The PDK used here is ASAP7 with modified .lib files: the timing, capacitance and power values were changed, while the .lef, .gds and wire RC files are unchanged. All results below are for the modified .lib, and differ from what the original PDK gives.

[src/rtl/regfile_mp.sv]
// Parametrised integer register file: N combinational read ports, one write port,
// optional hardwired x0 and write-to-read bypass, plus a one-entry-per-cycle clear sweep.
module regfile_mp #(
  parameter int XLEN     = 32,
  parameter int NREGS    = 32,
  parameter int NRD      = 2,
  parameter bit ZERO_REG = 1'b1,
  parameter bit BYPASS   = 1'b1,
  localparam int AW      = $clog2(NREGS)
) (
  input  logic                iCLK,
  input  logic                iRST,
  input  logic                iWE,
  input  logic [AW-1:0]       iRD,
  input  logic [XLEN-1:0]     iREG_IN,
  input  logic [NRD*AW-1:0]   iRS,
  output logic [NRD*XLEN-1:0] oREG_OUT,
  input  logic                iCLR,
  output logic                oBUSY,
  output logic                oState
);

  typedef enum logic {IDLE = 1'b0, CLEAR = 1'b1} state_t;

  state_t          state, stateNext;
  logic [AW-1:0]   ptr, ptrNext;
  logic            busyNext;
  logic            lastEntry;
  logic            wrEn;
  logic [XLEN-1:0] regs [NREGS];

  // ptr never advances past NREGS-1, so an AW-bit pointer with an AW-bit terminal compare suffices.
  assign lastEntry = (ptr == AW'(NREGS - 1));
  assign wrEn      = (state == IDLE) && iWE && !(ZERO_REG && (iRD == '0));
  assign oState    = state;

  always_comb begin
    stateNext = state;
    ptrNext   = ptr;
    busyNext  = oBUSY;
    if (iRST) begin
      stateNext = CLEAR;
      ptrNext   = '0;
      busyNext  = 1'b1;
    end else begin
      case (state)
        IDLE: begin
          if (iCLR) begin
            stateNext = CLEAR;
            ptrNext   = '0;
            busyNext  = 1'b1;
          end
        end
        CLEAR: begin
          if (lastEntry) begin
            stateNext = IDLE;
            ptrNext   = '0;
            busyNext  = 1'b0;
          end else begin
            ptrNext = ptr + AW'(1);
          end
        end
        default: begin
          stateNext = CLEAR;
          ptrNext   = '0;
          busyNext  = 1'b1;
        end
      endcase
    end
  end

  always_ff @(posedge iCLK) begin
    state <= stateNext;
    ptr   <= ptrNext;
    oBUSY <= busyNext;
  end

  // Storage is deliberately left untouched on the reset edge; the sweep zeroes it afterwards.
  always_ff @(posedge iCLK) begin
    if (!iRST) begin
      if (state == CLEAR) begin
        regs[ptr] <= '0;
      end else if (wrEn) begin
        regs[iRD] <= iREG_IN;
      end
    end
  end

  for (genvar k = 0; k < NRD; k++) begin : gRead
    logic [AW-1:0]   rs;
    logic [XLEN-1:0] rdData;

    assign rs = iRS[k*AW +: AW];

    always_comb begin
      rdData = regs[rs];
      if (oBUSY || (ZERO_REG && (rs == '0))) begin
        rdData = '0;
      end else if (BYPASS && wrEn && (iRD == rs)) begin
        rdData = iREG_IN;
      end
    end

    assign oREG_OUT[k*XLEN +: XLEN] = rdData;
  end

endmodule

[config.mk]
export PLATFORM = asap7
export DESIGN_NAME = regfile_mp
export DESIGN_NICKNAME = d
export VERILOG_FILES = /design/src/rtl/regfile_mp.sv
export SDC_FILE = /design/constraint.sdc
export NUM_CORES = 1
export LEC_CHECK = 0
export BC_NLDM_LIB_FILES = /design/modified/asap7sc7p5t_AO_RVT_FF_nldm_211120.lib /design/modified/asap7sc7p5t_INVBUF_RVT_FF_nldm_220122.lib /design/modified/asap7sc7p5t_OA_RVT_FF_nldm_211120.lib /design/modified/asap7sc7p5t_SIMPLE_RVT_FF_nldm_211120.lib /design/modified/asap7sc7p5t_SEQ_RVT_FF_nldm_220123.lib
export BUFFER_PORTS_ARGS = -buffer_cell BUFx2_ASAP7_75t_R
export CAP_MARGIN = 5
export CORE_MARGIN = 1
export CORE_UTILIZATION = 54
export CORNER = BC
export CTS_BUF_LIST = BUFx4_ASAP7_75t_R
export DETAILED_ROUTE_END_ITERATION = 12
export PLACE_DENSITY = 0.72
export SKIP_LAST_GASP = 1
export SLEW_MARGIN = 25
export SYNTH_ARGS = -nofsm -noshare
export SYNTH_HDL_FRONTEND = slang
export SYNTH_SLANG_ARGS = --single-unit
[constraint.sdc]
# times in ps, capacitances in fF
create_clock -name iCLK -period 400 [get_ports iCLK]
set_clock_uncertainty 15 [all_clocks]
set_input_delay 40 -clock iCLK [delete_from_list [all_inputs] [get_ports iCLK]]
set_output_delay 40 -clock iCLK [all_outputs]
set_load 3 [all_outputs]
[asap7_excerpts/config.mk]
# From asap7/config.mk (excerpt)
# A value set with ?= is a default, which the design's own settings replace.
export DONT_USE_CELLS          = *x1p*_ASAP7* *xp*_ASAP7*
export DONT_USE_CELLS          += SDF* ICG*
export IO_PLACER_H             ?= M4
export IO_PLACER_V             ?= M5
export PLACE_DENSITY ?= 0.60
export MIN_ROUTING_LAYER       ?= M2
export MIN_CLK_ROUTING_LAYER   ?= M4
export MAX_ROUTING_LAYER       ?= M7
[asap7_excerpts/tech.lef]
# From asap7/lef/asap7_tech_1x_201209.lef (excerpt)
LAYER M2
  TYPE ROUTING ;
  DIRECTION HORIZONTAL ;
  WIDTH 0.018 ;
  PITCH 0.045 0.036 ;
END M2
LAYER M3
  TYPE ROUTING ;
  DIRECTION VERTICAL ;
  PITCH 0.036 ;
  WIDTH 0.018 ;
END M3
LAYER M4
  TYPE ROUTING ;
  DIRECTION HORIZONTAL ;
  PITCH 0.048 ;
  WIDTH 0.024 ;
END M4
LAYER M5
  TYPE ROUTING ;
  DIRECTION VERTICAL ;
  PITCH 0.048 ;
  WIDTH 0.024 ;
END M5
LAYER M6
  TYPE ROUTING ;
  DIRECTION HORIZONTAL ;
  PITCH 0.064 ;
  WIDTH 0.032 ;
END M6
LAYER M7
  TYPE ROUTING ;
  DIRECTION VERTICAL ;
  PITCH 0.064 ;
  WIDTH 0.032 ;
  TYPE ROUTING ;
  DIRECTION VERTICAL ;
END M7
# From asap7/lef/asap7sc7p5t_28_R_1x_220121a.lef (excerpt)
SITE asap7sc7p5t
  CLASS CORE ;
  SIZE 0.054 BY 0.270 ;
END asap7sc7p5t
[asap7_excerpts/setRC.tcl]
# From asap7/setRC.tcl (excerpt)
# Resistance in kohm and capacitance in fF, per um of wire. Final timing uses extracted values instead.
set_layer_rc -layer M2 -resistance 4.62311E-02 -capacitance 1.84542E-01
set_layer_rc -layer M3 -resistance 3.63251E-02 -capacitance 1.53955E-01
set_layer_rc -layer M4 -resistance 2.03083E-02 -capacitance 1.89434E-01
set_layer_rc -layer M5 -resistance 1.93005E-02 -capacitance 1.71593E-01
set_layer_rc -layer M6 -resistance 1.18619E-02 -capacitance 1.76146E-01
set_layer_rc -layer M7 -resistance 1.25311E-02 -capacitance 1.47030E-01
set_wire_rc -signal -resistance 3.23151E-02 -capacitance 1.73323E-01
set_wire_rc -clock -resistance 5.13971E-02 -capacitance 1.44549E-01
[asap7_excerpts/modified/cells.lib]
/* Modified .lib (not the original ASAP7 values) */
/* Excerpt of the modified library that the flow read. Cells: for some kinds of gate, the type with
   the most total area after synthesis of run 1. Some cells of the worst setup path after layout of
   run 1 are included. Delay tables are given for some arcs of that path, cut to the rows and
   columns near its slews and loads. Of an arc's conditions, only those that set its delay on the
   path are kept. Further tables are examples, with their first few index points only. All files
   have the units and conditions of the first. Other cells, attributes and tables are omitted. */
/* /design/modified/asap7sc7p5t_AO_RVT_FF_nldm_211120.lib (modified) */
library (asap7sc7p5t_AO_RVT_FF_nldm_211120) {
  delay_model : table_lookup;
  capacitive_load_unit (1,ff);
  leakage_power_unit : "1pW";
  time_unit : "1ps";
  voltage_unit : "1V";
  nom_voltage : 0.77;
  lu_table_template (delay_template_7x7_x1) {
    variable_1 : input_net_transition;
    variable_2 : total_output_net_capacitance;
  }
  cell (AO21x1_ASAP7_75t_R) {
    area : 0.08748;
    leakage_power () {
      value : 38.5471;
    }
    pin (Y) {
      direction : output;
      function : "(A1 * A2) + (B)";
      timing () {
        related_pin : "A2";
        timing_sense : positive_unate;
        timing_type : combinational;
        cell_rise (delay_template_7x7_x1) {
          index_1 ("40, 80, 160");
          index_2 ("0.72, 1.44, 2.88");
          values ( \
            "21.9984, 24.7236, 29.6333", \
            "26.3043, 29.0799, 33.9491", \
            "31.6189, 34.6085, 39.6196" \
          );
        }
      }
    }
    pin (A1) {
      direction : input;
      capacitance : 0.458806;
    }
    pin (A2) {
      direction : input;
      capacitance : 0.469288;
    }
    pin (B) {
      direction : input;
      capacitance : 0.469503;
    }
  }
  cell (AOI22x1_ASAP7_75t_R) {
    area : 0.1458;
    pin (Y) {
      direction : output;
      function : "(!A1 * !B1) + (!A1 * !B2) + (!A2 * !B1) + (!A2 * !B2)";
      timing () {
        related_pin : "B1";
        timing_sense : negative_unate;
        timing_type : combinational;
        when : "(!A1 * !A2 * B2)";
        cell_fall (delay_template_7x7_x1) {
          index_1 ("10, 20, 40");
          index_2 ("0.72, 1.44");
          values ( \
            "9.69687, 11.4766", \
            "11.4196, 13.4565", \
            "13.959, 16.29" \
          );
        }
      }
    }
    pin (A1) {
      direction : input;
      capacitance : 0.887193;
    }
    pin (A2) {
      direction : input;
      capacitance : 0.98787;
    }
    pin (B1) {
      direction : input;
      capacitance : 0.816361;
    }
    pin (B2) {
      direction : input;
      capacitance : 0.923934;
    }
  }
}
/* /design/modified/asap7sc7p5t_INVBUF_RVT_FF_nldm_220122.lib (modified) */
library (asap7sc7p5t_INVBUF_RVT_FF_nldm_211120) {
  lu_table_template (delay_template_7x7_x1) {
    variable_1 : input_net_transition;
    variable_2 : total_output_net_capacitance;
  }
  cell (BUFx2_ASAP7_75t_R) {
    area : 0.0729;
    leakage_power () {
      value : 41.7497;
    }
    pin (Y) {
      direction : output;
      function : "A";
    }
    pin (A) {
      direction : input;
      capacitance : 0.634746;
    }
  }
  cell (BUFx3_ASAP7_75t_R) {
    area : 0.08748;
    pin (Y) {
      direction : output;
      function : "A";
      timing () {
        related_pin : "A";
        timing_sense : positive_unate;
        timing_type : combinational;
        cell_fall (delay_template_7x7_x1) {
          index_1 ("10, 20, 40");
          index_2 ("2.88, 5.76");
          values ( \
            "18.635, 21.9136", \
            "22.3624, 25.6472", \
            "28.0641, 31.4946" \
          );
        }
      }
    }
    pin (A) {
      direction : input;
      capacitance : 0.762864;
    }
  }
  cell (INVx1_ASAP7_75t_R) {
    area : 0.04374;
    leakage_power () {
      value : 22.5052;
    }
    pin (Y) {
      direction : output;
      function : "!A";
    }
    pin (A) {
      direction : input;
      capacitance : 0.74525;
    }
  }
  cell (INVx3_ASAP7_75t_R) {
    area : 0.0729;
    pin (Y) {
      direction : output;
      function : "!A";
      timing () {
        related_pin : "A";
        timing_sense : negative_unate;
        timing_type : combinational;
        cell_rise (delay_template_7x7_x1) {
          index_1 ("40, 80");
          index_2 ("5.76, 11.52");
          values ( \
            "17.4437, 24.6843", \
            "23.4641, 32.9358" \
          );
        }
      }
    }
    pin (A) {
      direction : input;
      capacitance : 2.1358;
    }
  }
}
/* /design/modified/asap7sc7p5t_OA_RVT_FF_nldm_211120.lib (modified) */
library (asap7sc7p5t_OA_RVT_FF_nldm_211120) {
  lu_table_template (delay_template_7x7_x1) {
    variable_1 : input_net_transition;
    variable_2 : total_output_net_capacitance;
  }
  power_lut_template (power_template_7x7_x1) {
    variable_1 : input_transition_time;
    variable_2 : total_output_net_capacitance;
  }
  cell (OA21x2_ASAP7_75t_R) {
    area : 0.10206;
    leakage_power () {
      value : 80.5072;
    }
    pin (Y) {
      direction : output;
      function : "(A1 * B) + (A2 * B)";
      internal_power () {
        related_pin : "B";
        when : "(!A1 * A2)";
        rise_power (power_template_7x7_x1) {
          index_1 ("5, 10");
          index_2 ("1.44, 2.88");
          values ( \
            "0.126027, 0.131859", \
            "0.122602, 0.128048" \
          );
        }
      }
    }
    pin (A1) {
      direction : input;
      capacitance : 0.599806;
    }
    pin (A2) {
      direction : input;
      capacitance : 0.629035;
    }
    pin (B) {
      direction : input;
      capacitance : 0.617231;
    }
  }
  cell (OA33x2_ASAP7_75t_R) {
    area : 0.1458;
    pin (Y) {
      direction : output;
      function : "(A1 * B1) + (A1 * B2) + (A1 * B3) + (A2 * B1) + (A2 * B2) + (A2 * B3) + (A3 * B1) + (A3 * B2) + (A3 * B3)";
      timing () {
        related_pin : "A1";
        timing_sense : positive_unate;
        timing_type : combinational;
        when : "(!A2 * !A3 * B1 * B2 * B3)";
        cell_fall (delay_template_7x7_x1) {
          index_1 ("10, 20");
          index_2 ("2.88, 5.76");
          values ( \
            "43.1536, 49.4053", \
            "45.2976, 51.549" \
          );
        }
      }
    }
    pin (A1) {
      direction : input;
      capacitance : 0.561175;
    }
    pin (A2) {
      direction : input;
      capacitance : 0.532925;
    }
    pin (A3) {
      direction : input;
      capacitance : 0.595136;
    }
    pin (B1) {
      direction : input;
      capacitance : 0.594452;
    }
    pin (B2) {
      direction : input;
      capacitance : 0.57561;
    }
    pin (B3) {
      direction : input;
      capacitance : 0.629417;
    }
  }
}
/* /design/modified/asap7sc7p5t_SIMPLE_RVT_FF_nldm_211120.lib (modified) */
library (asap7sc7p5t_SIMPLE_RVT_FF_nldm_250407) {
  lu_table_template (delay_template_7x7) {
    variable_1 : input_net_transition;
    variable_2 : total_output_net_capacitance;
  }
  power_lut_template (power_template_7x7) {
    variable_1 : input_transition_time;
    variable_2 : total_output_net_capacitance;
  }
  cell (AND2x2_ASAP7_75t_R) {
    area : 0.08748;
    cell_leakage_power : 63.0588;
    leakage_power () {
      value : 63.0588;
    }
    pin (Y) {
      direction : output;
      function : "(A * B)";
    }
    pin (A) {
      direction : input;
      capacitance : 0.565527;
    }
    pin (B) {
      direction : input;
      capacitance : 0.577011;
    }
  }
  cell (AND3x1_ASAP7_75t_R) {
    area : 0.08748;
    pin (Y) {
      direction : output;
      function : "(A * B * C)";
      timing () {
        related_pin : "C";
        timing_sense : positive_unate;
        timing_type : combinational;
        cell_fall (delay_template_7x7) {
          index_1 ("20, 40");
          index_2 ("0.72, 1.44");
          values ( \
            "17.8916, 20.1128", \
            "22.4102, 24.7119" \
          );
        }
      }
    }
    pin (A) {
      direction : input;
      capacitance : 0.653322;
    }
    pin (B) {
      direction : input;
      capacitance : 0.612447;
    }
    pin (C) {
      direction : input;
      capacitance : 0.645417;
    }
  }
  cell (NAND2x1_ASAP7_75t_R) {
    area : 0.08748;
    cell_leakage_power : 54.0369;
    leakage_power () {
      value : 54.0369;
    }
    pin (Y) {
      direction : output;
      function : "(!A) + (!B)";
      timing () {
        related_pin : "A";
        timing_sense : negative_unate;
        timing_type : combinational;
        cell_rise (delay_template_7x7) {
          index_1 ("5, 10");
          index_2 ("0.72, 1.44, 2.88");
          values ( \
            "10.7018, 13.4649, 18.836", \
            "12.9637, 15.7433, 21.151" \
          );
        }
      }
      internal_power () {
        related_pin : "B";
        rise_power (power_template_7x7) {
          index_1 ("5, 10, 20");
          index_2 ("0.72, 1.44");
          values ( \
            "0.142446, 0.155739", \
            "0.129919, 0.141452", \
            "0.12549, 0.13239" \
          );
        }
      }
    }
    pin (A) {
      direction : input;
      capacitance : 0.938713;
    }
    pin (B) {
      direction : input;
      capacitance : 0.940078;
    }
  }
  cell (NOR2x1_ASAP7_75t_R) {
    area : 0.08748;
    cell_leakage_power : 37.6158;
    leakage_power () {
      value : 37.6158;
    }
    pin (Y) {
      direction : output;
      function : "(!A * !B)";
      timing () {
        related_pin : "A";
        timing_sense : negative_unate;
        timing_type : combinational;
        cell_rise (delay_template_7x7) {
          index_1 ("5, 10, 20");
          index_2 ("0.72, 1.44");
          values ( \
            "6.31528, 8.07355", \
            "7.44964, 9.26403", \
            "8.91106, 11.0743" \
          );
        }
      }
    }
    pin (A) {
      direction : input;
      capacitance : 0.969602;
    }
    pin (B) {
      direction : input;
      capacitance : 0.982729;
    }
  }
  cell (OR3x1_ASAP7_75t_R) {
    area : 0.08748;
    cell_leakage_power : 75.719;
    leakage_power () {
      value : 75.719;
    }
    pin (Y) {
      direction : output;
      function : "(A) + (B) + (C)";
      timing () {
        related_pin : "A";
        timing_sense : positive_unate;
        timing_type : combinational;
        cell_rise (delay_template_7x7) {
          index_1 ("5, 10, 20");
          index_2 ("0.72, 1.44, 2.88");
          values ( \
            "9.68596, 11.7041, 15.4868", \
            "11.0504, 13.0711, 16.8611", \
            "12.9142, 14.964, 18.8059" \
          );
        }
      }
    }
    pin (A) {
      direction : input;
      capacitance : 0.47066;
    }
    pin (B) {
      direction : input;
      capacitance : 0.441495;
    }
    pin (C) {
      direction : input;
      capacitance : 0.465313;
    }
  }
  cell (XNOR2x2_ASAP7_75t_R) {
    area : 0.16038;
    cell_leakage_power : 158.996;
    leakage_power () {
      value : 158.996;
    }
    pin (Y) {
      direction : output;
      function : "(A * B) + (!A * !B)";
      timing () {
        related_pin : "A";
        timing_sense : non_unate;
        timing_type : combinational;
        cell_rise (delay_template_7x7) {
          index_1 ("5, 10, 20");
          index_2 ("1.44, 2.88, 5.76");
          values ( \
            "21.7721, 24.1528, 28.4272", \
            "22.9852, 25.3717, 29.6417", \
            "25.1085, 27.4919, 31.773" \
          );
        }
      }
    }
    pin (A) {
      direction : input;
      capacitance : 0.822502;
    }
    pin (B) {
      direction : input;
      capacitance : 0.770898;
    }
  }
}
/* /design/modified/asap7sc7p5t_SEQ_RVT_FF_nldm_220123.lib (modified) */
library (asap7sc7p5t_SEQ_RVT_FF_nldm_220123) {
  lu_table_template (delay_template_7x7) {
    variable_1 : input_net_transition;
    variable_2 : total_output_net_capacitance;
  }
  power_lut_template (passive_power_template_7x1) {
    variable_1 : input_transition_time;
  }
  cell (DFFHQNx1_ASAP7_75t_R) {
    area : 0.2916;
    leakage_power () {
      value : 143.163;
    }
    pin (QN) {
      direction : output;
      function : "IQN";
      timing () {
        related_pin : "CLK";
        timing_sense : non_unate;
        timing_type : rising_edge;
        cell_rise (delay_template_7x7) {
          index_1 ("5, 10");
          index_2 ("0.72, 1.44");
          values ( \
            "33.4174, 36.7153", \
            "34.9745, 38.2331" \
          );
        }
      }
    }
    pin (CLK) {
      direction : input;
      capacitance : 0.480249;
      internal_power () {
        when : "(!D * !QN)";
        fall_power (passive_power_template_7x1) {
          index_1 ("5, 10");
          values ( \
            "0.664244, 0.658882" \
          );
        }
      }
    }
    pin (D) {
      direction : input;
      capacitance : 0.571642;
    }
    ff (IQN,IQNN) {
      clocked_on : "CLK";
      next_state : "!D";
    }
  }
}
Results with the modified .lib:
# ---- Word-level counts from Yosys, hierarchy flattened
# Memory sizes are Yosys's and may differ from the RTL's.
# Cells that the tools add are included.
dict set report totals {
  reg_bits 7
  ram_bits 1024
  in_bits 51
  output_inout_bits 66
  elab_cells 46
  n_memories 1
}
dict set report op_classes {
  n_addsub 1
  n_eq_ne 5
  n_mux 23
  bitwise 1
  n_reduce_logical 12
}
# name depth word_bits read_ports rd_ports_with_merged_regs wr line_no
set memory_table {}
lappend memory_table {regs 32 32 2 0 1 30} ;# logic [XLEN-1:0] regs [NREGS];
# op n
set ops {}
lappend ops {{2-to-1 mux 32 bit} 5}
lappend ops {{OR reduction 32 bit} 1}
lappend ops {{logical NOT 5 bit} 3}
lappend ops {{2-to-1 mux 5 bit} 3}
lappend ops {{2-to-1 mux 1 bit} 12}
lappend ops {{== test 5 bit} 2}
lappend ops {{one-hot mux 5 bit (2 select lines)} 1}
lappend ops {{adder 5 x 1 -> 5 bit, second input constant} 1}
lappend ops {{== test 5 bit, second input constant} 1}
lappend ops {{logical AND 1 bit} 4}
lappend ops {{one-hot mux 1 bit (2 select lines)} 2}
lappend ops {{logical OR 1 bit} 2}
lappend ops {{!= test 2 x 1 -> 1 bit, second input constant} 1}
lappend ops {{!= test 2 bit, second input constant} 1}
lappend ops {{AND reduction 2 bit} 1}
lappend ops {{logical NOT 1 bit} 1}
lappend ops {{inverter 1 bit} 1}

# ---- Logic depth before layout (Yosys ltp)
# Gate-level depths: netlist of run 1.
dict set report logic_depth {
  word_depth 9
  ltp_mapped 10
  ltp_nobuf 6
}

# ---- Least setup slack after synthesis of run 1
# No wires, ideal clock.
dict set report synth_path {
  path_type {input -> output}
  startpoint {input port iRS[6]}
  endpoint {output port oREG_OUT[62]}
  arrival_ps 265.3
  required_ps 345.0
  setup_slack_ps 79.7
  cell_stages 10
  n_path_buf 4
  cell_sequence {BUFx3 > INVx2 > BUFx3 > BUFx2 > OA211x2 > OR3x1 > AND3x1 > OA33x2 > AO32x1 > BUFx2}
}
dict set report synth_between {
  elab_chain_len 4
  elab_cells_between_ends 7
  classes_between {eq/ne: 1; mux: 2; reduce/logical: 3; memory: 1}
}
# element line_no
set synth_rtl {}
lappend synth_rtl {{start: declaration} 16} ;# input logic [NRD*AW-1:0] iRS,
lappend synth_rtl {{branches (longest 3 deep; another with memory read (32 x 32 bit))} -}
lappend synth_rtl {{2-to-1 mux 32 bit (*)} 97} ;# if (oBUSY || (ZERO_REG && (rs == '0))) begin
lappend synth_rtl {{end: declaration} 17} ;# output logic [NRD*XLEN-1:0] oREG_OUT,
# Mark *: on every way between the ends.

# ---- Final worst setup path of run 1
dict set report layout_path {
  startpoint {input port iRS[5]}
  endpoint {output port oREG_OUT[46]}
}
# Same word-level chain as after synthesis.

# ---- Use of the excerpt's cells after synthesis of run 1
# cell n total_area_um2
set synth_cell_usage {}
lappend synth_cell_usage {DFFHQNx1 1031 300.640}
lappend synth_cell_usage {NAND2x1 1599 139.881}
lappend synth_cell_usage {OA21x2 1137 116.042}
lappend synth_cell_usage {BUFx2 547 39.876}
lappend synth_cell_usage {AO21x1 389 34.030}
lappend synth_cell_usage {AND2x2 306 26.769}
lappend synth_cell_usage {INVx1 479 20.951}
lappend synth_cell_usage {AOI22x1 128 18.662}
lappend synth_cell_usage {NOR2x1 161 14.084}
lappend synth_cell_usage {OR3x1 156 13.647}
lappend synth_cell_usage {AND3x1 145 12.685}
lappend synth_cell_usage {BUFx3 128 11.197}
lappend synth_cell_usage {OA33x2 47 6.853}
lappend synth_cell_usage {XNOR2x2 6 0.962}
lappend synth_cell_usage {{other types (25)} 1045 132.241}
lappend synth_cell_usage {{all cells} 7304 888.520}

# ---- Worst setup path after layout of run 1, arc by arc
# Loads are pin plus wire capacitance. Wire resistance can move a delay away from a plain table lookup.
dict set report layout_launch {
  path_type {input -> output}
  port_arrival_ps 40.0
}
# cell arc edges input_wire_delay_ps input_transition_ps load_cap_fF cell_delay_ps
set layout_arcs {}
lappend layout_arcs {BUFx8 {A to Y} {fall to fall} 0.2 0.8 45.59 30.0}
lappend layout_arcs {INVx3 {A to Y} {fall to rise} 21.2 79.7 8.12 26.8}
lappend layout_arcs {BUFx6f {A to Y} {rise to rise} 1.3 35.8 56.19 33.6}
lappend layout_arcs {AO21x1 {A2 to Y} {rise to rise} 45.4 155.6 1.22 33.3}
lappend layout_arcs {AOI22x1 {B1 to Y} {rise to fall} 0.2 15.5 0.73 10.7}
lappend layout_arcs {AND3x1 {C to Y} {fall to fall} 0.1 20.8 1.39 20.0}
lappend layout_arcs {OA33x2 {A1 to Y} {fall to fall} 0.3 11.6 4.87 46.8}
lappend layout_arcs {AO32x1 {B2 to Y} {fall to fall} 2.7 30.6 0.95 34.7}
lappend layout_arcs {BUFx3 {A to Y} {fall to fall} 0.1 13.0 3.54 20.3}
dict set report layout_capture {
  arrival_ps 368.0
  required_ps 345.0
  setup_slack_ps -23.0
}

Results with the modified .lib:
==> impl_results.md, run 1 <==
- Status: finished with violations
- Failing checks: negative setup slack
- Cell area power density: 8990 nW/um^2
- Tot GR Track Use: 0.171
- Final setup viols: 21
- Skew-Pair Late Insertion Delay: 123 ps
- RSZ-0062 raised after global routing: yes
- Avg Vias per Cell: 9.02
- Share of cells above drive strength 1: 0.424
- Port buffer count: 116
- Gr ovfl total: 0
- Die H: 42.6 um
- Non-Filler Instances: 7907
- Dpl ws: 10.9 ps
- Root buffer cell: BUFx4
- Area grow syn2layout: 4.13%
- Core Box Area: 1630 sq um
- Kind of critical path: in -> out
- Worst Hold Path Cells: 5
- Worst Hold Class: in -> reg
- Top-Level Pins: 117
- CP startpoint: iRS[5]
- Static leakage: 0.481 uW
- # rows: 149
- Synth Instances: 7304
- HP Start: iREG_IN[22]
- Slew @ Worst Pin: 165 ps
- Post-synthesis cell type count: 39
- FF-to-FF path depth: 9
- Setup TNS: -190 ps
- Vias in the first global route: 59564
- Critical R2R Launch: oState$_SDFF_PP1_
- Yosys Warn Count: 1
- TritonCTS buffer count: 160
- Ant diodes: 0
- CTS Sinks: 1031
- Netlist Area Pre-Place: 889 sq um
- Global-route wire length before repair: 37400 um
- Peak Freq: 2.36 GHz
- Final worst path period share: 1.06
- Final WS setup: -23.0 ps
- Tmin final: 423 ps
- FF-to-FF End: regs[12][16]$_DFFE_PP_
- Register area share after synthesis: 0.338
- Post-Route WL: 26800 um
- Final Hold Vio Count: 0
- Slew Limit Headroom: 0.486
- Worst Hold Endpoint: regs[18][22]$_DFFE_PP_
- Maximum vdd drop: 0.00322 V
- ANT nets after route: 0
- Slew Viols, Final: 0
- CP Data Required Time: 345 ps
- Critical Path End Type: output pin
- # nets final: 7474
- Largest net degree at the start of global routing: 67
- Max H-tree Level: 4
- Clk pin slew, worst setup/hold paths: 18 ps
- Initial core utilization: 0.545
- Number of remaining DRC errors: 0
- Setup crit start kind: input port
- Post-DP HPWL: 16500 um
- Max Cap Viol: 0
- Post-DR wirelength/cell: 3.39 um
- DR pass1 iterations: 5
- CTS tree: built
- Worst-path fanout max: 58
- Die width: 42.6 um
- Drt initial violations: 2074
- Cell Count Post-Placement: 7339
- Mean cell area of the mapped netlist: 0.122 sq um
- Final GP Congestion: 0.615
- Worst EP arrival: 368 ps
- Reg2Reg Setup Slack: 46 ps
- Die ar.: 1810 sq um
- Yosys reg bits: 1031
- Syn_nets: 7355
- CTS max path bufs: 3
- Vias: 71304
registers in the layout, indices dropped and copies added (netlist names):
| signal | count |
|---|---|
| oState | 1 |
| regs | 1024 |
| oBUSY | 1 |
| ptr | 5 |
per-layer routing:
metal  vias up  routed length, um  global-route usage
M7           -                  8            0.000427
M6           8                 25            0.000136
M5          39                937              0.0383
M4         789               4910              0.0626
M3        6684              12400               0.337
M2       38685               8590               0.398
M1       25099                  -                   -
cells in the mapped netlist, drive strengths merged:
master  count  area (sq um)
NAND2    1599           140
OA21     1137           116
DFFHQN   1031           301
BUF       779          72.7
OA211     599          69.9
INV       481          21.1
AO21      389          34.0
AND2      307          26.9
OR3       165          14.6
NOR2      161          14.1
AND3      146          12.8
AOI22     128          18.7
AO221      86          12.5
OR2        64          5.60
OAI21      54          6.30
AO32       53          6.18
OA33       47          6.85
OR4        29          2.96
OR5        14          1.63
OA22        6         0.875
XNOR2       6         0.962
AND5        5         0.583
AOI21       5         0.583
XOR2        5         0.802
NAND3       2         0.452
OAI22       2         0.292
AND4        1         0.102
AO31        1         0.233
NOR3        1         0.160
OA31        1         0.219
cell usage in the layout (no fill, tap or decap), types with 6 or more instances in the layout:
cell | netlist | final
OA21x2 | 1137 | 1137
OR4x1 | 29 | 29
BUFx6f | 29 | 159
BUFx4 | 0 | 232
OA33x2 | 47 | 47
OR3x1 | 156 | 141
OR3x2 | 9 | 24
NOR2x1 | 161 | 160
DFFHQNx1 | 1031 | 1030
OA22x2 | 6 | 6
AND2x2 | 306 | 303
NAND2x1 | 1599 | 1598
BUFx2 | 547 | 183
OR5x1 | 14 | 14
OR2x2 | 64 | 64
INVx3 | 0 | 6
INVx2 | 2 | 11
AO32x1 | 53 | 53
OA211x2 | 599 | 600
XNOR2x2 | 6 | 6
AO21x1 | 389 | 387
AOI22x1 | 128 | 128
AND3x1 | 145 | 142
AO221x1 | 86 | 86
OAI21x1 | 54 | 54
INVx1 | 479 | 503
BUFx3 | 128 | 383
area by class of cell:
| type | count | area (sq um) |
|---|---|---|
| clock inverters | 41 | 2.11 |
| fillers | 8411 | 704 |
| clock buffers | 232 | 23.7 |
| well taps | 373 | 10.9 |
| multi-input cells | 5016 | 495 |
| flip-flops and latches | 1031 | 301 |
| inverters | 481 | 21.1 |
| repair buffers | 733 | 71.6 |
worst max-delay path: stages:
cell and delay, ps:
BUFx8 30, INVx3 27, BUFx6f 34, AO21x1 33, AOI22x1 11, AND3x1 20, OA33x2 47, AO32x1 35
BUFx3 20
per-stage QoR:
step	hold WS, ps	util	total power [uW]	area, sq um
after floorplan	19.5	-	5810	889
after global placement	20.5	0.536	6060	873
after detailed placement	20.3	0.536	6080	873
after CTS	0.0349	0.566	8260	922
after global routing	0.730	0.568	8520	925
final	11.7	0.568	8320	925
power breakdown:
| group | internal [uW] | switching, uW | total [uW] | leakage, uW |
|---|---|---|---|---|
| Clock | 863 | 1430 | 2290 | 0.00918 |
| Sequential | 4100 | 362 | 4460 | 0.129 |
| Combinational | 716 | 850 | 1570 | 0.342 |
cell families after synthesis:
kind of cell | count (synthesis) | share of synthesized area
AOI/OAI and AO/OA | 2508 | 0.307
xor gates and xnor gates | 11 | 0.00199
and+or+nand+nor | 2494 | 0.247
buffers and inverters | 1260 | 0.105
DFF | 1031 | 0.338
what timing repair did:
item	in CTS	in global routing
hold buffers	134	0
gates cloned	4	2
setup buffers	131	24
resized for setup	72	18
endpoints found under the setup margin	64	64
endpoints found under the hold margin	999	0
pin swaps	152	95
worst max path at each step:
stage	slack, ps	depth (start not counted)	to
floorplan	80	10	oREG_OUT[62]
global placement	12	9	oREG_OUT[46]
detailed placement	11	7	oREG_OUT[52]
CTS	-24	7	oREG_OUT[62]
global route	-31	7	oREG_OUT[62]
finish	-23	9	oREG_OUT[46]
(Power assumes the default switching activity.)
==> run 2, diff against run 1 <==
- clock period: 400 -> 453 ps (I/O delays scaled with it)
Results with the modified .lib:
==> run 2 against run 1 <==
The flow still finishes with violations (negative setup slack). Sequential share of layout area grew 0.95 points. Sequential power decreased by 12%. Count of clock-buffer cells in the layout increased by 7. Clock power decreased by 11%. Cell area shrank 2.8%. First-iteration DRC count decreased by 3.6%. Routed wire length down 3.3%. Utilization down 1.6 points. Sequential cell count unchanged. Register-to-register slack better by 33 ps. Largest power group unchanged.
==> impl_results.md, run 2 (synthesized netlist as in run 1, its figures left out) <==
- Int Power: 5010 uW
- Kind of critical path: in -> out
- Most flops, register: regs
- # rows: 149
- Ant diodes: 0
- Area grow syn2layout: 1.18%
- Most frequent cells in the layout: 1599 x NAND2x1, 1137 x OA21x2, 1030 x DFFHQNx1
- Drt initial violations: 2000
- RSZ-0062 raised after global routing: no
- Final worst path period share: 1.02
- DR pass1 iterations: 6
- CTS tree: built
- Slew @ Worst Pin: 186 ps
- Commonest non-fill, non-tap cell in the layout: NAND2x1
- Root buffer cell: BUFx4
- Slew Limit Headroom: 0.418
- Initial core utilization: 0.545
- Final Hold Vio Count: 0
- Max reg flops: 1024
- Routing usage on M2: 0.393
- Tot GR Track Use: 0.166
- Peak Freq: 2.17 GHz
- Max H-tree Level: 4
- Worst-path fanout max: 44
- Max Cap Viol: 0
- CP Data Required Time: 393 ps
- Status: finished with violations
- # nets final: 7206
- Final GP Congestion: 0.612
- Power share of the clock group: 0.277
- Final setup viols: 20
- Clk pin slew, worst setup/hold paths: 17 ps
- Port buffer count: 116
- Worst EP arrival: 400 ps
- Slew Viols, Final: 0
- Final WS setup: -7.59 ps
- Maximum vdd drop: 0.00266 V
- Static leakage: 0.466 uW
- Skew-Pair Late Insertion Delay: 121 ps
- Die width: 42.6 um
- Largest net degree at the start of global routing: 68
- # fillers: 8375
- M3 Track Usage GR: 0.325
- ANT nets after route: 0
- Global-route wire length before repair: 36500 um
- Top-Level Pins: 117
- CTS max path bufs: 3
- Share of cells above drive strength 1: 0.403
- TritonCTS buffer count: 159
- Cell area power density: 8140 nW/um^2
- Hold WS: 14.0 ps
- Worst Hold Class: in -> reg
- Number of remaining DRC errors: 0
- Vias in the first global route: 58176
- CTS Sinks: 1031
- Failing checks: negative setup slack
- Gr ovfl total: 0
- Die ar.: 1810 sq um
- Biggest regs: regs x1024, ptr x5
- Tmin final: 461 ps
- Core Box Area: 1630 sq um
- Critical Path End Type: output pin
- Post-DP HPWL: 16100 um
- Avg Vias per Cell: 9.13
- Combinational fraction of design power: 0.185
- Most Used Layer, Global Route: M2
- Switch share: 0.315
- Vias: 69778
- Post-Route WL: 25900 um
- Final core utilization: 0.552
- M4 Use GR: 0.0584
- Setup crit start kind: input port
- Die H: 42.6 um
- Post-DR wirelength/cell: 3.39 um
- Sw Pwr: 2310 uW
- Part of the power in registers: 0.538
[run 2: cell count changes in the layout (fill, tap and decap cells not counted), sizes merged]
cell   before  now
OA211     600  599
INV       522  519
BUF       965  708
AND2      309  307
[run 2: critical path: stages]
cell and delay [ps]:
BUFx8 27, BUFx6f 47, XOR2x2 30, OR5x1 33, OA211x2 67, AO32x1 56
BUFx2 24
[run 2: routing by layer]
metal | wire [um] | vias up
M2 | 8560 | 38111
M7 | 4 | -
M4 | 4510 | 670
M5 | 859 | 28
M6 | 21 | 6
M3 | 12000 | 6401
M1 | - | 24562
[run 2: area by class of cell]
cell class | instances | area [sq um] | area share
Multi-Input combinational cell | 5013 | 495 | 0.550
Sequential cell | 1031 | 301 | 0.334
Timing Repair Buffer | 469 | 45.5 | 0.0506
Clock buffer | 239 | 24.4 | 0.0271
Inverter | 481 | 21.1 | 0.0235
Tap cell | 373 | 10.9 | 0.0121
Clock inverter | 38 | 1.87 | 0.00208
[run 2: power groups by stage]
stage | sequential, uW | combinational, uW | clock [uW]
final | 3940 | 1350 | 2030
after global routing | 3960 | 1410 | 2140
after CTS | 3940 | 1330 | 2010
after detailed placement | 4050 | 1310 | 0
after global placement | 4050 | 1290 | 0
after floorplan | 4020 | 1110 | 0
[run 2: path summary, 6_finish.rpt]
path	start	endpoint	slack, ps	cells past startpoint
setup / recovery	iRS[5]	oREG_OUT[52]	-8	7
hold / removal	iREG_IN[19]	regs[4][19]$_DFFE_PP_	14	5
setup reg to reg	oState$_SDFF_PP1_	regs[20][2]$_DFFE_PP_	79	8
hold reg to reg	regs[0][13]$_DFFE_PP_	regs[0][13]$_DFFE_PP_	21	1
[run 2: per-stage QoR]
stage	std cells	setup TNS [ps]	total power (uW)	setup slack [ps]	area (sq um)
finish	7644	-96.8	7320	-7.59	899
CTS	7638	0	7270	1.21	898
floorplan	7304	0	5130	122	889
global placement	7275	0	5340	19.5	866
global route	7644	0	7500	1.50	899
detailed placement	7275	0	5360	22.3	866
[run 2: what timing repair did]
item                                    in CTS  in global routing
hold endpoints to repair                   999                  1
setup buffers                                0                  5
cloned                                       0                  0
hold buffers                                86                  1
gates resized for setup                      4                  1
endpoints found under the setup margin      47                 36
pin swaps                                    0                  1
==> run 3, diff against run 2 <==
- PLACE_DENSITY: 0.72 -> 0.75
- clock period: 453 -> 380 ps (I/O delays scaled with it)
Results with the modified .lib:
==> run 3 against run 2 <==
The flow still finishes with violations (negative setup slack). Routed wire length shrank 0.29%. Sequential power is 19% higher. Register-to-register slack got worse by 59 ps. Setup slack got worse by 25 ps. Via count increased by 1.5%. Critical path depth unchanged. Count of clock-buffer cells in the layout decreased by 17. Cell area grew 3.2%. Cell count is 3.6% higher. Utilization grew 1.8 points. Global-route usage down 0.089 points.
==> impl_results.md, run 3 (synthesized netlist as in run 1, its figures left out) <==
- Status: finished with violations
- Failing checks: negative setup slack
- Tot GR Track Use: 0.165
- TritonCTS buffer count: 160
- Worst-path fanout max: 2
- Placed cell areas: 878 sq um
- Maximum vdd drop: 0.00311 V
- Reg2Reg Setup Slack: 21 ps
- Cell area power density: 9400 nW/um^2
- # fillers: 8127
- Share of cells above drive strength 1: 0.425
- Port buffer count: 116
- Final Hold Vio Count: 0
- Worst Hold Path Cells: 5
- Final WS setup: -32.8 ps
- Biggest regs: regs x1024, ptr x5
- Top-Level Pins: 117
- Slew Limit Headroom: 0.591
- Area of the multi-input gates: 495 sq um
- Tmin final: 413 ps
- Commonest non-fill, non-tap cell in the layout: NAND2x1
- Worst EP arrival: 360 ps
- Most frequent cells in the layout: 1598 x NAND2x1, 1137 x OA21x2, 1031 x DFFHQNx1
- Core Box Area: 1630 sq um
- Final core utilization: 0.570
- Max H-tree Level: 4
- FF-to-FF path depth: 10
- Reg area: 301 sq um
- Area grow syn2layout: 4.43%
- Vias: 70839
- Initial core utilization: 0.545
- Die ar.: 1810 sq um
- # rows: 149
- Die width: 42.6 um
- Post-DP HPWL: 16600 um
- Critical R2R Launch: oState$_SDFF_PP1_
- DR pass1 iterations: 6
- Slew @ Worst Pin: 131 ps
- Final worst path period share: 1.09
- Vias in the first global route: 59905
- Skew-Pair Late Insertion Delay: 122 ps
- Largest net degree at the start of global routing: 65
- Max Cap Viol: 0
- Kind of critical path: reg -> out
- RSZ-0062 raised after global routing: yes
- Slew Viols, Final: 0
- CTS tree: built
- Root buffer cell: BUFx4
- Post-Route WL: 25900 um
- Drt initial violations: 1916
- Max reg flops: 1024
- Die H: 42.6 um
- Number of remaining DRC errors: 0
- Post-DR wirelength/cell: 3.27 um
- Most flops, register: regs
- Worst Hold Endpoint: regs[11][1]$_DFFE_PP_
- CP startpoint: regs[21][30]$_DFFE_PP_
- Final GP Congestion: 0.631
- Clk pin slew, worst setup/hold paths: 18 ps
- Peak Freq: 2.42 GHz
- FF-to-FF End: regs[7][1]$_DFFE_PP_
- Final setup viols: 64
- Avg Vias per Cell: 8.95
- Fin area: 928 sq um
- Setup crit start kind: flop
- Hold WS: 11.1 ps
- Static leakage: 0.483 uW
- Gr ovfl total: 0
- Global-route wire length before repair: 36600 um
- Critical Path End Type: output pin
- CTS max path bufs: 3
- Ant diodes: 0
- Setup TNS: -1141 ps
- CP Data Required Time: 327 ps
- # nets final: 7490
- ANT nets after route: 0
- Worst Hold Class: in -> reg
- HP Start: iREG_IN[1]
- CTS Sinks: 1031
run 3: changes by cell type in the layout (fill, tap and decap cells not counted), sizes merged:
| cell | change |
|---|---|
| BUF | +266 |
| INV | +8 |
run 3: cell type report:
type                       instances  area share
sequential                      1031       0.324
tap                              373      0.0117
clock buffer                     222      0.0244
multi-input combinational       5013       0.533
clock inverter                    46     0.00264
timing repair buffer             752      0.0813
inverter                         481      0.0228
run 3: worst max-delay path by stage:
| stage | endpoint | slack [ps] | depth (start not counted) |
|---|---|---|---|
| 2_1_floorplan | oREG_OUT[62] | 64 | 10 |
| 3_3_place_gp | oREG_OUT[38] | 0.8 | 8 |
| 3_5_place_dp | oREG_OUT[38] | 2 | 8 |
| 4_1_cts | oREG_OUT[62] | -40 | 7 |
| 5_1_grt | oREG_OUT[62] | -51 | 7 |
| 6_report | oREG_OUT[62] | -33 | 7 |
run 3: layer usage:
metal / part of all wire / GRT usage / routed length [um]
M4: 0.18 / 0.0636 / 4700
M6: 0.00050 / 0.000102 / 13
M2: 0.31 / 0.376 / 8110
M5: 0.036 / 0.0389 / 932
M3: 0.47 / 0.329 / 12100
M7: 0.00015 / 0.000244 / 4
run 3: where the power goes:
group	internal, uW	switching, uW
registers	4310	381
logic	763	898
clock network	874	1500
run 3: timing repair:
action | CTS | global route
cloned | 2 | 0
setup buffers | 121 | 30
hold buffers | 123 | 1
setup endpoints to repair | 64 | 64
endpoints found under the hold margin | 1006 | 1
resized for setup | 78 | 11
pin swaps | 157 | 68
run 3: per-stage QoR:
step                      instances  worst slack, ps  total power (uW)
after floorplan                7304             63.7              6110
after global placement         7373            0.817              6380
after detailed placement       7373             2.42              6400
after CTS                      7887            -39.8              8660
after global routing           7918            -51.4              8930
final                          7918            -32.8              8730
run 3: critical path, cell delays in order (launching register included):
cell and delay (ps):
DFFHQNx1 43, NAND2x1 10, OA211x2 36, OA211x2 29
AO21x1 19, OA33x2 42, AO32x1 33, BUFx3 22
